<file path="config.mk">
export PLATFORM = asap7
export DESIGN_NAME = traffic_phase_scheduler
export DESIGN_NICKNAME = d
export VERILOG_FILES = /design/src/rtl/traffic_phase_scheduler.sv
export SDC_FILE = /design/constraint.sdc
export NUM_CORES = 1
export LEC_CHECK = 0
export BUFFER_PORTS_ARGS = -buffer_cell BUFx3_ASAP7_75t_R
export CAP_MARGIN = 20
export CORE_ASPECT_RATIO = 0.9
export CORE_UTILIZATION = 53
export CORNER = TC
export DETAILED_ROUTE_END_ITERATION = 8
export PLACE_DENSITY_LB_ADDON = 0.3
export SYNTH_ARGS = -nofsm -noshare
export SYNTH_HDL_FRONTEND = slang
export SYNTH_SLANG_ARGS = --single-unit
</file>
<file path="constraint.sdc">
# times in ps, capacitances in fF
create_clock -name clk -period 340 [get_ports clk]
set_input_delay 68 -clock clk [delete_from_list [all_inputs] [get_ports clk]]
set_output_delay 68 -clock clk [all_outputs]
set_load 3 [all_outputs]
</file>
<file path="src/rtl/traffic_phase_scheduler.sv">
// Demand-actuated four-approach phase scheduler: round-robin green service with
// fixed yellow and all-red handover, plus emergency preemption.
module traffic_phase_scheduler #(
    parameter int unsigned GREEN_MIN   = 4,
    parameter int unsigned GREEN_MAX   = 12,
    parameter int unsigned YELLOW_TIME = 3,
    parameter int unsigned ALLRED_TIME = 2,
    parameter int unsigned CNT_W       = 8
) (
    input  logic       clk,
    input  logic       reset,
    input  logic [3:0] req,
    input  logic       emerg_req,
    input  logic [1:0] emerg_dir,
    output logic [2:0] ns_light,
    output logic [2:0] sn_light,
    output logic [2:0] ew_light,
    output logic [2:0] we_light,
    output logic [1:0] active_dir,
    output logic [1:0] phase
);
    typedef enum logic [1:0] {
        IDLE   = 2'd0,
        GREEN  = 2'd1,
        YELLOW = 2'd2,
        ALLRED = 2'd3
    } state_t;

    localparam logic [CNT_W-1:0] GMIN_END = CNT_W'(GREEN_MIN - 1);
    localparam logic [CNT_W-1:0] GMAX_END = CNT_W'(GREEN_MAX - 1);
    localparam logic [CNT_W-1:0] YEL_END  = CNT_W'(YELLOW_TIME - 1);
    localparam logic [CNT_W-1:0] AR_END   = CNT_W'(ALLRED_TIME - 1);
    localparam logic [2:0] LT_RED = 3'b100;
    localparam logic [2:0] LT_YEL = 3'b010;
    localparam logic [2:0] LT_GRN = 3'b001;

    state_t           state, state_nxt;
    logic [CNT_W-1:0] timer, timer_nxt;
    logic [3:0]       pending, set_mask, grant_mask, others;
    logic [1:0]       dir_nxt, rot_dir, cand, pre_dir, pre_dir_nxt;
    logic             rot_found, grant, pre_flag, pre_flag_nxt, gap_out, max_out;
    logic [3:0][2:0]  lights, lights_nxt;

    // Round-robin search starting after the active approach; the active one comes last.
    always_comb begin
        rot_dir   = active_dir;
        rot_found = 1'b0;
        cand      = active_dir;
        for (int unsigned i = 1; i <= 4; i++) begin
            cand = active_dir + 2'(i);
            if (!rot_found && pending[cand]) begin
                rot_dir   = cand;
                rot_found = 1'b1;
            end
        end
    end

    assign others  = pending & ~(4'b0001 << active_dir);
    assign gap_out = (|others) && (timer >= GMIN_END) && !req[active_dir];
    assign max_out = (|others) && (timer == GMAX_END);

    always_comb begin
        state_nxt    = state;
        dir_nxt      = active_dir;
        timer_nxt    = timer;
        pre_flag_nxt = pre_flag;
        pre_dir_nxt  = pre_dir;
        grant        = 1'b0;
        unique case (state)
            IDLE: begin
                if (emerg_req) begin
                    grant   = 1'b1;
                    dir_nxt = emerg_dir;
                end else if (rot_found) begin
                    grant   = 1'b1;
                    dir_nxt = rot_dir;
                end
            end
            GREEN: begin
                // An emergency for the active approach freezes the timer and blocks handover.
                if (emerg_req) begin
                    if (emerg_dir != active_dir) begin
                        state_nxt    = YELLOW;
                        pre_flag_nxt = 1'b1;
                        pre_dir_nxt  = emerg_dir;
                    end
                end else if (gap_out || max_out) begin
                    state_nxt = YELLOW;
                end else if (timer != GMAX_END) begin
                    timer_nxt = timer + CNT_W'(1);
                end
            end
            YELLOW: begin
                if (timer == YEL_END) state_nxt = ALLRED;
                else                  timer_nxt = timer + CNT_W'(1);
            end
            ALLRED: begin
                if (timer == AR_END) begin
                    if (emerg_req) begin
                        grant   = 1'b1;
                        dir_nxt = emerg_dir;
                    end else if (pre_flag) begin
                        grant   = 1'b1;
                        dir_nxt = pre_dir;
                    end else if (rot_found) begin
                        grant   = 1'b1;
                        dir_nxt = rot_dir;
                    end else begin
                        state_nxt = IDLE;
                    end
                end else begin
                    timer_nxt = timer + CNT_W'(1);
                end
            end
            default: state_nxt = IDLE;
        endcase
        if (grant) begin
            state_nxt    = GREEN;
            pre_flag_nxt = 1'b0;
        end
        if (state_nxt != state) timer_nxt = '0;

        for (int unsigned d = 0; d < 4; d++) begin
            lights_nxt[d] = LT_RED;
            if (dir_nxt == 2'(d)) begin
                if (state_nxt == GREEN)       lights_nxt[d] = LT_GRN;
                else if (state_nxt == YELLOW) lights_nxt[d] = LT_YEL;
            end
        end
    end

    // Grant wins over a same-edge request; a held request re-latches one edge later.
    assign set_mask   = req | (emerg_req ? (4'b0001 << emerg_dir) : 4'b0000);
    assign grant_mask = grant ? (4'b0001 << dir_nxt) : 4'b0000;

    always_ff @(posedge clk or negedge reset) begin
        if (!reset) begin
            state      <= IDLE;
            timer      <= '0;
            pending    <= '0;
            active_dir <= 2'd3;
            pre_flag   <= 1'b0;
            pre_dir    <= 2'd0;
            lights     <= {4{LT_RED}};
        end else begin
            state      <= state_nxt;
            timer      <= timer_nxt;
            pending    <= (pending | set_mask) & ~grant_mask;
            active_dir <= dir_nxt;
            pre_flag   <= pre_flag_nxt;
            pre_dir    <= pre_dir_nxt;
            lights     <= lights_nxt;
        end
    end

    assign ns_light = lights[0];
    assign sn_light = lights[1];
    assign ew_light = lights[2];
    assign we_light = lights[3];
    assign phase    = state;

endmodule

</file>
==> results of run 1 <==
-- synthesized netlist by cell type (2+ instances only) --
cell | instances | area share [%]
NAND2x1_ASAP7_75t_R | 22 | 6.2
OR2x2_ASAP7_75t_R | 3 | 0.85
OA21x2_ASAP7_75t_R | 10 | 3.3
OA211x2_ASAP7_75t_R | 8 | 3.0
BUFx6f_ASAP7_75t_R | 3 | 1.4
DFFASRHQNx1_ASAP7_75t_R | 31 | 38
INVx2_ASAP7_75t_R | 3 | 0.57
AND5x2_ASAP7_75t_R | 2 | 1.9
AOI21x1_ASAP7_75t_R | 4 | 1.5
OA33x2_ASAP7_75t_R | 2 | 0.94
NOR2x1_ASAP7_75t_R | 11 | 3.1
AO21x1_ASAP7_75t_R | 14 | 4.0
BUFx2_ASAP7_75t_R | 5 | 1.2
OAI21x1_ASAP7_75t_R | 5 | 1.9
AOI221x1_ASAP7_75t_R | 3 | 2.0
AND2x2_ASAP7_75t_R | 12 | 3.4
NAND3x1_ASAP7_75t_R | 2 | 1.0
AOI211x1_ASAP7_75t_R | 3 | 1.7
OR4x1_ASAP7_75t_R | 2 | 0.66
INVx1_ASAP7_75t_R | 35 | 5.0
OR3x1_ASAP7_75t_R | 8 | 2.3
XOR2x2_ASAP7_75t_R | 2 | 1.0
AND5x1_ASAP7_75t_R | 3 | 1.1
AND3x1_ASAP7_75t_R | 18 | 5.1
BUFx3_ASAP7_75t_R | 2 | 0.57
AND3x2_ASAP7_75t_R | 5 | 1.7
-- logic make-up after synthesis --
family / count (synthesis) / share of synthesized area (%)
compound gates: 56 / 21.7
xor+xnor: 2 / 1.04
buf+inv: 48 / 8.68
flops: 31 / 38.0
other cells: 1 / 0.141
simple gates: 95 / 30.5
-- worst max-delay path, delay by kind of cell (launching register included) --
| kind | cells | cell delay, ps |
|---|---|---|
| compound gates | 4 | 141 |
| simple gates | 3 | 106 |
| flops | 1 | 68 |
| buf+inv | 1 | 23 |
-- path summary, 6_finish.rpt --
kind | end | slack [ps]
worst max register to register | pending[2] | -5
worst max-delay path | pending[2] | -5
max in group asynchronous | ew_light[2] | 260
worst min-delay path | timer[4] | 22
worst min register to register | pre_dir[0] | 69
min in group clk | pre_dir[1] | 40
-- final cells by class --
cell class,count,area share (%)
Timing Repair Buffer,64,14.4
Multi-Input combinational cell,154,42.5
Tap cell,52,3.81
Clock buffer,8,1.98
Sequential cell,31,29.5
Inverter,38,4.36
Tie cell,31,3.41
-- metal layers --
layer | vias up | wire length [µm] | share of wire [%] | GRT usage [%]
M1 | 958 | - | - | -
M6 | 0 | 0 | 0 | 0
M7 | - | 0 | 0 | 0
M2 | 1320 | 217 | 34 | 19.5
M3 | 167 | 314 | 50 | 16.8
M5 | 0 | 10 | 1.6 | 2.08
M4 | 14 | 88 | 14 | 2.92
-- sequential cells by signal, indices dropped and copies added, names as in the netlist --
signal and flops:
timer 8, pending 4, ew_light 3, ns_light 3
sn_light 3, we_light 3, active_dir 2, phase 2
pre_dir 2, pre_flag 1
-- power by group --
group | total, µW | switching [µW] | internal [µW] | leakage (µW)
clock | 72.6 | 35.2 | 37.3 | 0.000887
combinational | 539 | 281 | 258 | 0.0248
sequential | 162 | 22.3 | 140 | 0.00519
total | 774 | 338 | 435 | 0.0309
-- through the flow --
step	utilization (%)	TNS [ps]	worst slack, ps	cell area, µm²
finish	70.9	-35.0	-4.52	39.8
global route	70.9	-91.2	-8.56	39.8
CTS	68.9	-27.0	-4.67	38.7
detailed placement	66.8	-10.7	-3.70	37.5
global placement	66.8	-14.5	-5.28	37.5
floorplan	-	-85.1	-13.8	32.2
-- cell usage in the layout (no fill, tap or decap), types with 2 or more instances in the layout --
cell type,n
BUFx8_ASAP7_75t_R,2
TIEHIx1_ASAP7_75t_R,31
AND3x1_ASAP7_75t_R,16
OR2x2_ASAP7_75t_R,3
OR3x1_ASAP7_75t_R,8
OAI21x1_ASAP7_75t_R,5
NOR2x1_ASAP7_75t_R,11
OA211x2_ASAP7_75t_R,9
INVx2_ASAP7_75t_R,5
AND2x2_ASAP7_75t_R,12
NAND2x1_ASAP7_75t_R,21
AO21x1_ASAP7_75t_R,12
BUFx3_ASAP7_75t_R,62
AND5x2_ASAP7_75t_R,2
XOR2x2_ASAP7_75t_R,2
AND3x2_ASAP7_75t_R,6
OA21x2_ASAP7_75t_R,10
OR4x1_ASAP7_75t_R,2
AO21x2_ASAP7_75t_R,2
BUFx6f_ASAP7_75t_R,2
OA33x2_ASAP7_75t_R,2
BUFx2_ASAP7_75t_R,6
INVx1_ASAP7_75t_R,33
AOI21x1_ASAP7_75t_R,4
AND5x1_ASAP7_75t_R,3
AOI211x1_ASAP7_75t_R,3
DFFASRHQNx1_ASAP7_75t_R,31
AOI221x1_ASAP7_75t_R,3
NAND3x2_ASAP7_75t_R,2
-- timing repair --
| item | 4_1_cts | 5_1_grt |
|---|---|---|
| resized for setup | 3 | 7 |
| cloned | 1 | 0 |
| endpoints found under the setup margin | 13 | 23 |
| pin swaps | 6 | 11 |
| setup buffers | 3 | 8 |
==> summary.md, run 1 <==
The run finished, with violations left. The checks that failed: negative setup slack. After detailed routing, the number of remaining DRC violations is 0. Max-slew violation count: 0. After layout, the minimum clock period comes to 345 ps.

The proportion of register bits with asynchronous set or reset after synthesis came out at 100%. The floorplan step defined a die boundary enclosing 92.9 µm². Dividing the detail-routed wire length by the instance count gives 1.67 µm. Total of buffers placed on input and output ports: 24.

In the global route stage, overall resource usage came out at 8.45%. The endpoint arrival time on the critical path was 391 ps. On the critical path, the stage with the largest delay is an instance of DFFASRHQNx1_ASAP7_75t_R. The tools report the number of buffers between clock root and the deepest sink as 2. Pin placement for this block handled 25 I/O pins.

In the synthesized netlist the dominant register cell turns out to be DFFASRHQNx1_ASAP7_75t_R. The routed via count divided by cell count is 6.51. The run gives 995 µm as the first-pass GRT wire length. The clock-pin slew of the registers on the worst-case setup and hold paths was 28 ps. In this run the static leakage power is 0.0309 µW. For this design, the CTS-stage hold fixing added 0 buffers. The run gives 2900 MHz as the timing-limited maximum frequency.

In this run the power density over the cells is 19400 nW/µm². The first-iteration detailed-routing DRC count was 109; the fill cell instance count of the final layout was 303. The run gives 485 µm as the HPWL after detailed placement. The run gives -4.52 ps as the final critical-path setup slack.

For the pin with the worst max-slew slack, the measured transition is 97.0 ps. The logs give 0 for the total grt overflow and 2203 for the number of global-route vias before repair. Between clock sinks in the finished design, the worst skew comes to 4.11 ps. The die is 10.1 µm wide. Registers take 11.8 µm². The total number of clock tree sinks is 31. Once detail routing completed, the nets flagged for antenna violations numbered 0.

The design draws 774 µW. After synthesis, flip-flops and latches occupy 38.0% of the total area. The core area is 56.1 µm². Number of cells on the worst reg-to-reg path: 8. For the multi-input logic area, the log shows 16.9 µm².

The root buffer cell chosen for the clock tree is BUFx2_ASAP7_75t_R. The most critical setup path has its startpoint at timer[2]. The number of endpoints with negative hold slack in the final report is 0. Type of the tightest min-delay check: in -> async. Cells with a size suffix above 1 make up 41.7% of the layout. The tools report the startpoint type of the worst setup path as a register. TritonCTS built the clock tree. Synthesis produced a netlist whose cell count is 233. The number of placed instances, taps included, is 358. STA puts the critical path data required time at 387 ps. The delay contributed by the slowest stage of the critical path is 68 ps, and the maximum level of the CTS H-tree is 2. The pre-antenna-repair detailed-routing pass consisted of 3 iterations. Entering global routing, the biggest net connects 32 pins. The initialized floorplan defines 26 standard-cell rows. The worst setup path is captured at a register. In this run the critical register-to-register path is launched from timer[2]. The number of library cell types mapped by synthesis is 41, and the total length of routed wires is 631 µm. The final route contains 2459 vias. Setup repair after global routing could not meet its margin everywhere. The run gives 69.7% as the tightest slew margin relative to the limit. At the end of routability-driven placement, the weighted congestion stood at 0.565. The tools report the worst hold slack after final layout as 22.2 ps. Clock tree synthesis inserted a total of 5 buffers.

Counting flops and latches in the post-synthesis netlist gives 31. The tools report the count of warnings emitted by yosys as 1. For this configuration, the core starts out at a cell density of 55.1%. The floorplan die height came out at 9.25 µm. From synthesis to final layout, the design area changed by 28.7%. The critical path is of the reg -> reg type. In this run the cell area of the synthesized design comes to 30.9 µm². After synthesis, the mean cell area works out to 0.133 µm². For this run, the number of standard cells in the final layout without fillers is 378. The worst-case IR drop observed on VDD is 4880 µV.

Dividing the final minimum period by the clock period gives 101%. Walking the worst path, the cells encountered are AND5x2 -> AND4x2 -> BUFx6f -> NAND2x1 -> OA211x2 -> AO221x2 -> AO21x2 -> OA21x2. The peak fanout along the critical path is 5. Setup violations remaining at the end of the flow were counted as 11. The run gives 334 as the final layout net count. The run gives 0 as the diode insertion count for antenna repair.

The tools report the number of maximum-capacitance violations as 0. For the clock insertion delay at the later pin of the skew report, the log shows 51 ps.
No activity file was read; power rests on OpenSTA's default activity.
==> run 2: changes to the inputs <==
Settings changed: CORE_ASPECT_RATIO 0.9 to 0.75.
==> run 2 against run 1 <==
Effect of this change:
- power down 4.4%
- die area is 0.30% higher
- core utilization is 2.6 points lower
- routed wire length fell by 0.48%
- maximum frequency increased by 1.7%
- the run now ends clean
- clock skew is 1.1 ps higher
- clock-buffer cell count fell by 1
- largest cell class unchanged
- cell count shrank 2.9%
- worst hold slack worse by 1.5 ps
==> summary.md, run 2 (same netlist as run 1, synthesis figures left out) <==
The flow ran to the end, and the final reports show no timing, DRC or antenna violations. The logs give 0 for the count of nets left with antenna violations after detail routing and 21.5% for the proportion of power drawn by flip-flops and latches. For this run, design rule violations remaining after detail routing come to 0. The tools report the wire length on M3 as 283 µm. The filler cells instantiated in the layout total 307. Register name with the most flops: timer. The max-slew violation count is 0, and the internal reg-to-reg setup slack is 1 ps.

Wire segments on M4 add up to 102 µm in the final route. Routed via count divided by cell count: 6.76. The critical-path cell with the highest stage delay was DFFASRHQNx1_ASAP7_75t_R. The critical path goes through BUFx3 -> AND2x2 -> AO21x1 -> AO32x1 -> OR3x1 -> OA211x2 -> NAND3x1 -> AND3x2. The number of cells in the design after placement was 353; the post-layout instance count excluding filler cells was 367. The fraction of final layout cells sized beyond drive strength 1 is 38.6%.

Leaving out fill and tap cells, the most frequent cells in the layout are BUFx3_ASAP7_75t_R (56), INVx1_ASAP7_75t_R (35), DFFASRHQNx1_ASAP7_75t_R (31), TIEHIx1_ASAP7_75t_R (31), NAND2x1_ASAP7_75t_R (21). The switching part of the total was 44.5%. The largest registers in the layout are timer x8, pending x4. The worst setup path is of the reg -> reg kind. The later pin in the worst-skew pair is clocked with a latency of 52 ps.

Across the VDD grid, the largest voltage drop is 4470 µV. The run gives 24 as the number of placement rows. The total length of routed wires was 628 µm; the HPWL after detailed placement was 481 µm. For this configuration, the core starts out at a cell density of 54.6%. The data required time of the worst path came out at 375 ps. The number of maximum-capacitance violations was 0.

The total of buffers placed on input and output ports is 24, and the number of hold buffers added after CTS is 0. The first TritonRoute pass finished after 3 iterations. The die area is 93.2 µm². Startpoint type of the worst setup path: a register. The tools report the total I/O pin count as 25. Of the available clock period, the critical path in the final layout requires 99.7%.

Counting the buffers created by CTS gives 5. For the core area, the log shows 56.7 µm². The via count of the routed design is 2482. The first global-routing pass estimated 1020 µm of wire. The smallest clock period supported by the final layout is computed as 339 ps. The root buffer cell chosen for the clock tree is BUFx2_ASAP7_75t_R. For this run, the slowest stage of the critical path takes 70 ps.

The tools report the worst reg2reg path endpoint as timer[7]. The floorplan die height was 8.62 µm; the total routing resource utilization after global routing was 8.72%. The run gives 2950 MHz as the timing-limited maximum frequency. Source of the worst register-to-register timing path: pending[2]. The cell leakage power came out at 0.0297 µW. Grouping stages by cell kind, the critical path spends the most delay in simple AND/OR/NAND/NOR gates. The type of the tightest min-delay check is in -> async. For this design the total switching power over the nets is 330 µW.

Cell internal power was estimated by the tool at 410 µW. The floorplan step set the die width to 10.8 µm. STA classifies the critical path endpoint as a register. Endpoint arrival time on the critical path: 374 ps. At the end of routability-driven placement, the weighted congestion stood at 0.517.

For this run, the post-layout net count is 327. The maximum number of pins on one net before global-route repair is 32. The number of endpoints failing setup at the final stage was 0; the number of endpoints with negative hold slack in the final report was 0. The worst register-to-register path has a depth of 8. The peak fanout along the critical path is 8. Clock-pin slew of the registers on the worst-case setup and hold paths: 32 ps. The part of the power in the clock network was 10.2%. The total grt overflow was 0; the tightest slew margin relative to the limit was 68.9%.

Setup repair after global routing could not meet its margin everywhere. For this design the ratio of total power to cell area is 19100 nW/µm². Clock tree synthesis found a total of 31 sinks. The synthesis-to-finish area growth was 25.2%; the number of buffers between clock root and the deepest sink was 2. The repair_antennas step left the layout with diodes totalling 0. The logs give 227 µm for the total routed wire length on the M2 layer and 2 for the maximum level of the CTS H-tree.

The combinational cell fraction of total power is 68.3%. The total buffers and inverters traversed by the critical path was 1; the average wire per cell in the routed design was 1.71 µm. TritonCTS built the clock tree. The register with the most flip-flops in the layout has 8 of them. For the pin with the worst max-slew slack, the measured transition is 99.6 ps. For the final database, setup skew stands at 5.24 ps. Most frequent standard cell in the layout excluding fill and tap cells: BUFx3_ASAP7_75t_R.

For this block, the initial DRC count from the detailed router was 107. The run gives 2210 as the number of global-route vias before repair. In the final layout, the multi-input gates occupy 16.7 µm². The sequential cell area was 11.8 µm²; the sum of negative setup slack was 0 ps.
[run 2: final cells by class]
class	count	share of cell area, %
inverter	38	4.41
clock inverter	1	0.188
tap	48	3.61
sequential	31	30.3
tie	31	3.50
clock buffer	7	1.92
multi-input combinational	154	43.0
timing repair buffer	57	13.0
[run 2: per-layer routing]
| metal | part of all wire [%] | global-route usage (%) | up-vias |
|---|---|---|---|
| M7 | 0 | 0 | - |
| M6 | 0 | 0 | 0 |
| M5 | 2.4 | 2.29 | 0 |
| M4 | 16 | 3.38 | 17 |
| M3 | 45 | 15.1 | 185 |
| M2 | 36 | 22.3 | 1335 |
| M1 | - | - | 945 |
[run 2: timing repair]
item	4_1_cts	5_1_grt
setup buffers	2	4
cloned	1	0
setup endpoints to repair	6	22
pin swaps	4	7
resized for setup	0	3
[run 2: stage by stage]
step | util, % | power, µW | cell area (µm²) | hold WS, ps | setup slack [ps]
after floorplan | - | 537 | 32.2 | 41.3 | -13.8
after global placement | 65.7 | 643 | 37.3 | 71.3 | 4.71
after detailed placement | 65.7 | 647 | 37.3 | 71.9 | 0.0272
after CTS | 67.7 | 728 | 38.4 | 21.9 | 0.423
after global routing | 68.3 | 769 | 38.7 | 19.8 | -11.1
final | 68.3 | 740 | 38.7 | 20.7 | 1.16
[run 2: worst max-delay path by stage]
stage               startpoint     endpoint  slack [ps]  cells after the start
global placement     emerg_req  sn_light[2]           5                      8
CTS                   timer[2]   pending[2]         0.4                      8
global route          timer[5]   pending[0]         -11                      8
detailed placement   emerg_req  sn_light[2]        0.03                      8
finish              pending[2]     timer[7]           1                      8
floorplan             timer[2]     timer[7]         -14                      8
[run 2: power groups by stage]
stage                     Clock (µW)  Combinational, µW  Sequential (µW)
after floorplan                    0                373              164
after global placement             0                481              162
after detailed placement           0                485              162
after CTS                       77.2                492              159
after global routing            80.5                527              161
final                           75.6                505              159
==> run 3: changes to the inputs <==
Settings changed: CORE_UTILIZATION 53 to 60, CTS_BUF_LIST set to BUFx8_ASAP7_75t_R.
Clock period 340 ps to 350 ps, I/O delays scaled along.
==> run 3 against run 2 <==
Effect of this change:
- worst hold slack improved by 11 ps
- final area decreased by 0.98%
- register-to-register slack improved by 3 ps
- routed wire length increased by 2.7%
- via count increased by 1.1%
- cell count decreased by 3.0%
- worst setup slack improved by 3.1 ps
- sequential share of layout area increased by 0.30 points
- clock-buffer cell count unchanged
- flip-flop and latch count unchanged
- clock skew decreased by 2.6 ps
- core utilization increased by 9.8 points
==> summary.md, run 3 (same netlist as run 1, synthesis figures left out) <==
The flow ran to the end, and the final reports show no timing, DRC or antenna violations. Detailed placement ended at an HPWL of 474 µm. The largest registers in the layout are timer x8, pending x4.

The total number of clock tree sinks is 31. The tools report the cell leakage power as 0.0295 µW. For the final layout net count, the log shows 320.

The logs give 320 µW for the switching power summed over all nets and 230 for the fill cell instance count of the final layout. The run gives 48 ps as the clock insertion delay at the later pin of the skew report. The logs give 36.5 µm² for the instance area at placement and 995 µm for the first-pass GRT wire length.

Data arrives at the worst endpoint at 387 ps. The final critical path time including I/O delays and setup works out to 346 ps. The buffer type at the clock tree root is BUFx8_ASAP7_75t_R. The worst setup slack before clock tree synthesis is -2.29 ps. Setup slack on the critical path of the routed design comes to 4.28 ps.

The floorplan has 22 rows. Number of flip-flops in the largest register: 8. For the pin with the worst max-slew slack, the measured transition is 102 ps.

Proportion of power drawn by flip-flops and latches: 21.8%. The number of hold buffers added after CTS was 0. The tools report the largest vdd supply drop as 8050 µV. The total I/O pin count came out at 25. The final standard cell area without fillers is 38.3 µm², and the total of buffers placed on input and output ports is 24. The peak fanout along the critical path works out to 8. The switching part of the total came out at 43.8%. The worst reg2reg path endpoint was pending[2].

The average wire per cell in the routed design was 1.81 µm. The tools report the total grt overflow as 0. The tools report the beginning of the critical path as timer[1]. The number of global-route vias before repair was 2155. The detailed router placed 2510 vias in this run. X dimension of the die: 10.3 µm.

The tools report the number of buffers between clock root and the deepest sink as 2. Measured along the y axis, the die boundary spans 8.22 µm. The tools report the number of endpoints with negative hold slack in the final report as 0. The max-slew violation count was 0.

Measured in cells, the most critical reg-to-reg path has a length of 8. The run gives 391 ps as the data required time of the worst path. The most frequent standard cell in the layout excluding fill and tap cells is BUFx3_ASAP7_75t_R.

The critical path capture point was pending[2]. The number of antenna diodes in the final layout is 0. The tools report the placer's final routability congestion estimate as 0.513. Global routing consumed, over all layers together, 9.29% of the routing resources. The worst hold slack after final layout was 31.8 ps; the synthesis-to-finish area growth was 24.0%.

After clock tree synthesis, the clock-pin slew on the worst setup and hold paths is 15 ps. Post-CTS repair changed the size of 0 cells. The logs give 15.0% for the part of the power in the clock network and 2890 MHz for the timing-limited maximum frequency. The setup check on the worst reg-to-reg path leaves a slack of 4 ps. For this run, design rule violations remaining after detail routing come to 0.

The final worst clock skew is 2.65 ps. The H-tree generated during clock tree synthesis spans 2 levels. The worst setup path is launched from a register. The tools report the endpoint kind of the worst setup timing path as a register. After floorplanning, the core was sized to cover 49.1 µm². The detail route stage leaves a number of antenna-violating nets equal to 0. The number of iterations in the first detailed-routing pass was 4.

Using the TritonRoute via totals, the vias-per-cell ratio works out to 7.05. Buffers inserted during clock tree synthesis total 5. TritonCTS built the clock tree.

The startpoint identified for the worst register-to-register timing path is timer[1]. Max-cap violations in this run came to 0. Starting density of the core: 63.0%. The power density of the placed cells is 19100 nW/µm², and the maximum number of pins on one net before global-route repair is 32. The die covers 84.5 µm². The tools report the combinational cell fraction of total power as 63.2%.

For the total length of routed wires, the log shows 645 µm. In this run the tightest slew margin relative to its limit is 68.2%. Of the cells placed in the final design, the portion with a size suffix greater than 1 is 36.2%.

In the layout the commonest cells are BUFx3_ASAP7_75t_R (50), INVx1_ASAP7_75t_R (35), DFFASRHQNx1_ASAP7_75t_R (31), TIEHIx1_ASAP7_75t_R (31), NAND2x1_ASAP7_75t_R (22). Register name with the most flops: timer. Setup violations remaining at the end of the flow were counted as 0.

The critical path in this run is classified as reg -> reg. The final critical-path share of the clock period works out to 98.8%. Internal power comes to 411 µW. The first-iteration detailed-routing DRC count is 44. The tightest min-delay check is of the in -> async type.
-- run 3: worst min path at each step --
stage | to | slack, ps | depth (start not counted)
floorplan | active_dir[0] | 43 | 0
global placement | pre_dir[0] | 71 | 2
detailed placement | pre_dir[1] | 73 | 2
CTS | timer[5] | 33 | 1
global route | pending[1] | 33 | 1
finish | pre_dir[0] | 32 | 1
-- run 3: critical path: stages, from the launching register on --
cell	delay, ps
DFFASRHQNx1_ASAP7_75t_R	83
BUFx3_ASAP7_75t_R	34
AND4x2_ASAP7_75t_R	51
AND3x1_ASAP7_75t_R	30
AOI221x1_ASAP7_75t_R	20
AOI211x1_ASAP7_75t_R	36
INVx2_ASAP7_75t_R	19
AO21x1_ASAP7_75t_R	36
OA21x2_ASAP7_75t_R	29
-- run 3: layer usage --
metal  up-vias  routed length [µm]  global-route usage (%)  share of wire [%]
M1         931                   -                       -                  -
M2        1315                 220                    22.2                 34
M3         239                 302                    18.1                 47
M4          25                 108                    2.57                 17
M5           0                  14                    2.59                2.2
M6           0                   0                       0                  0
M7           -                   0                       0                  0
-- run 3: cell type report --
cell class / instances / area [µm²] / share of cell area [%]
clock buffer: 7 / 1.22 / 3.19
clock inverter: 1 / 0.0875 / 0.228
inverter: 38 / 1.71 / 4.45
multi-input combinational: 154 / 16.6 / 43.2
sequential: 31 / 11.8 / 30.6
tap: 44 / 1.28 / 3.35
tie: 31 / 1.36 / 3.54
timing repair buffer: 50 / 4.37 / 11.4
-- run 3: power groups by stage --
stage	logic (µW)	registers [µW]	clock network, µW
final	463	159	110
after global routing	479	161	115
after CTS	453	160	110
after detailed placement	449	161	0
after global placement	443	161	0
after floorplan	363	159	0
-- run 3: through the flow --
step | std cells | setup TNS, ps | util, % | power [µW]
6_report | 356 | 0 | 78.1 | 732
4_1_cts | 353 | 0 | 77.5 | 723
5_1_grt | 356 | -0.0679 | 78.1 | 755
3_3_place_gp | 342 | 0 | 74.3 | 604
3_5_place_dp | 342 | -5.97 | 74.3 | 610
2_1_floorplan | 263 | -18.5 | - | 522
-- run 3: timing repair --
item / CTS / global route
setup buffers: 3 / 2
cloned: 0 / 1
pin swaps: 2 / 0
endpoints found under the setup margin: 4 / 6
endpoints found under the hold margin: 0 / 0
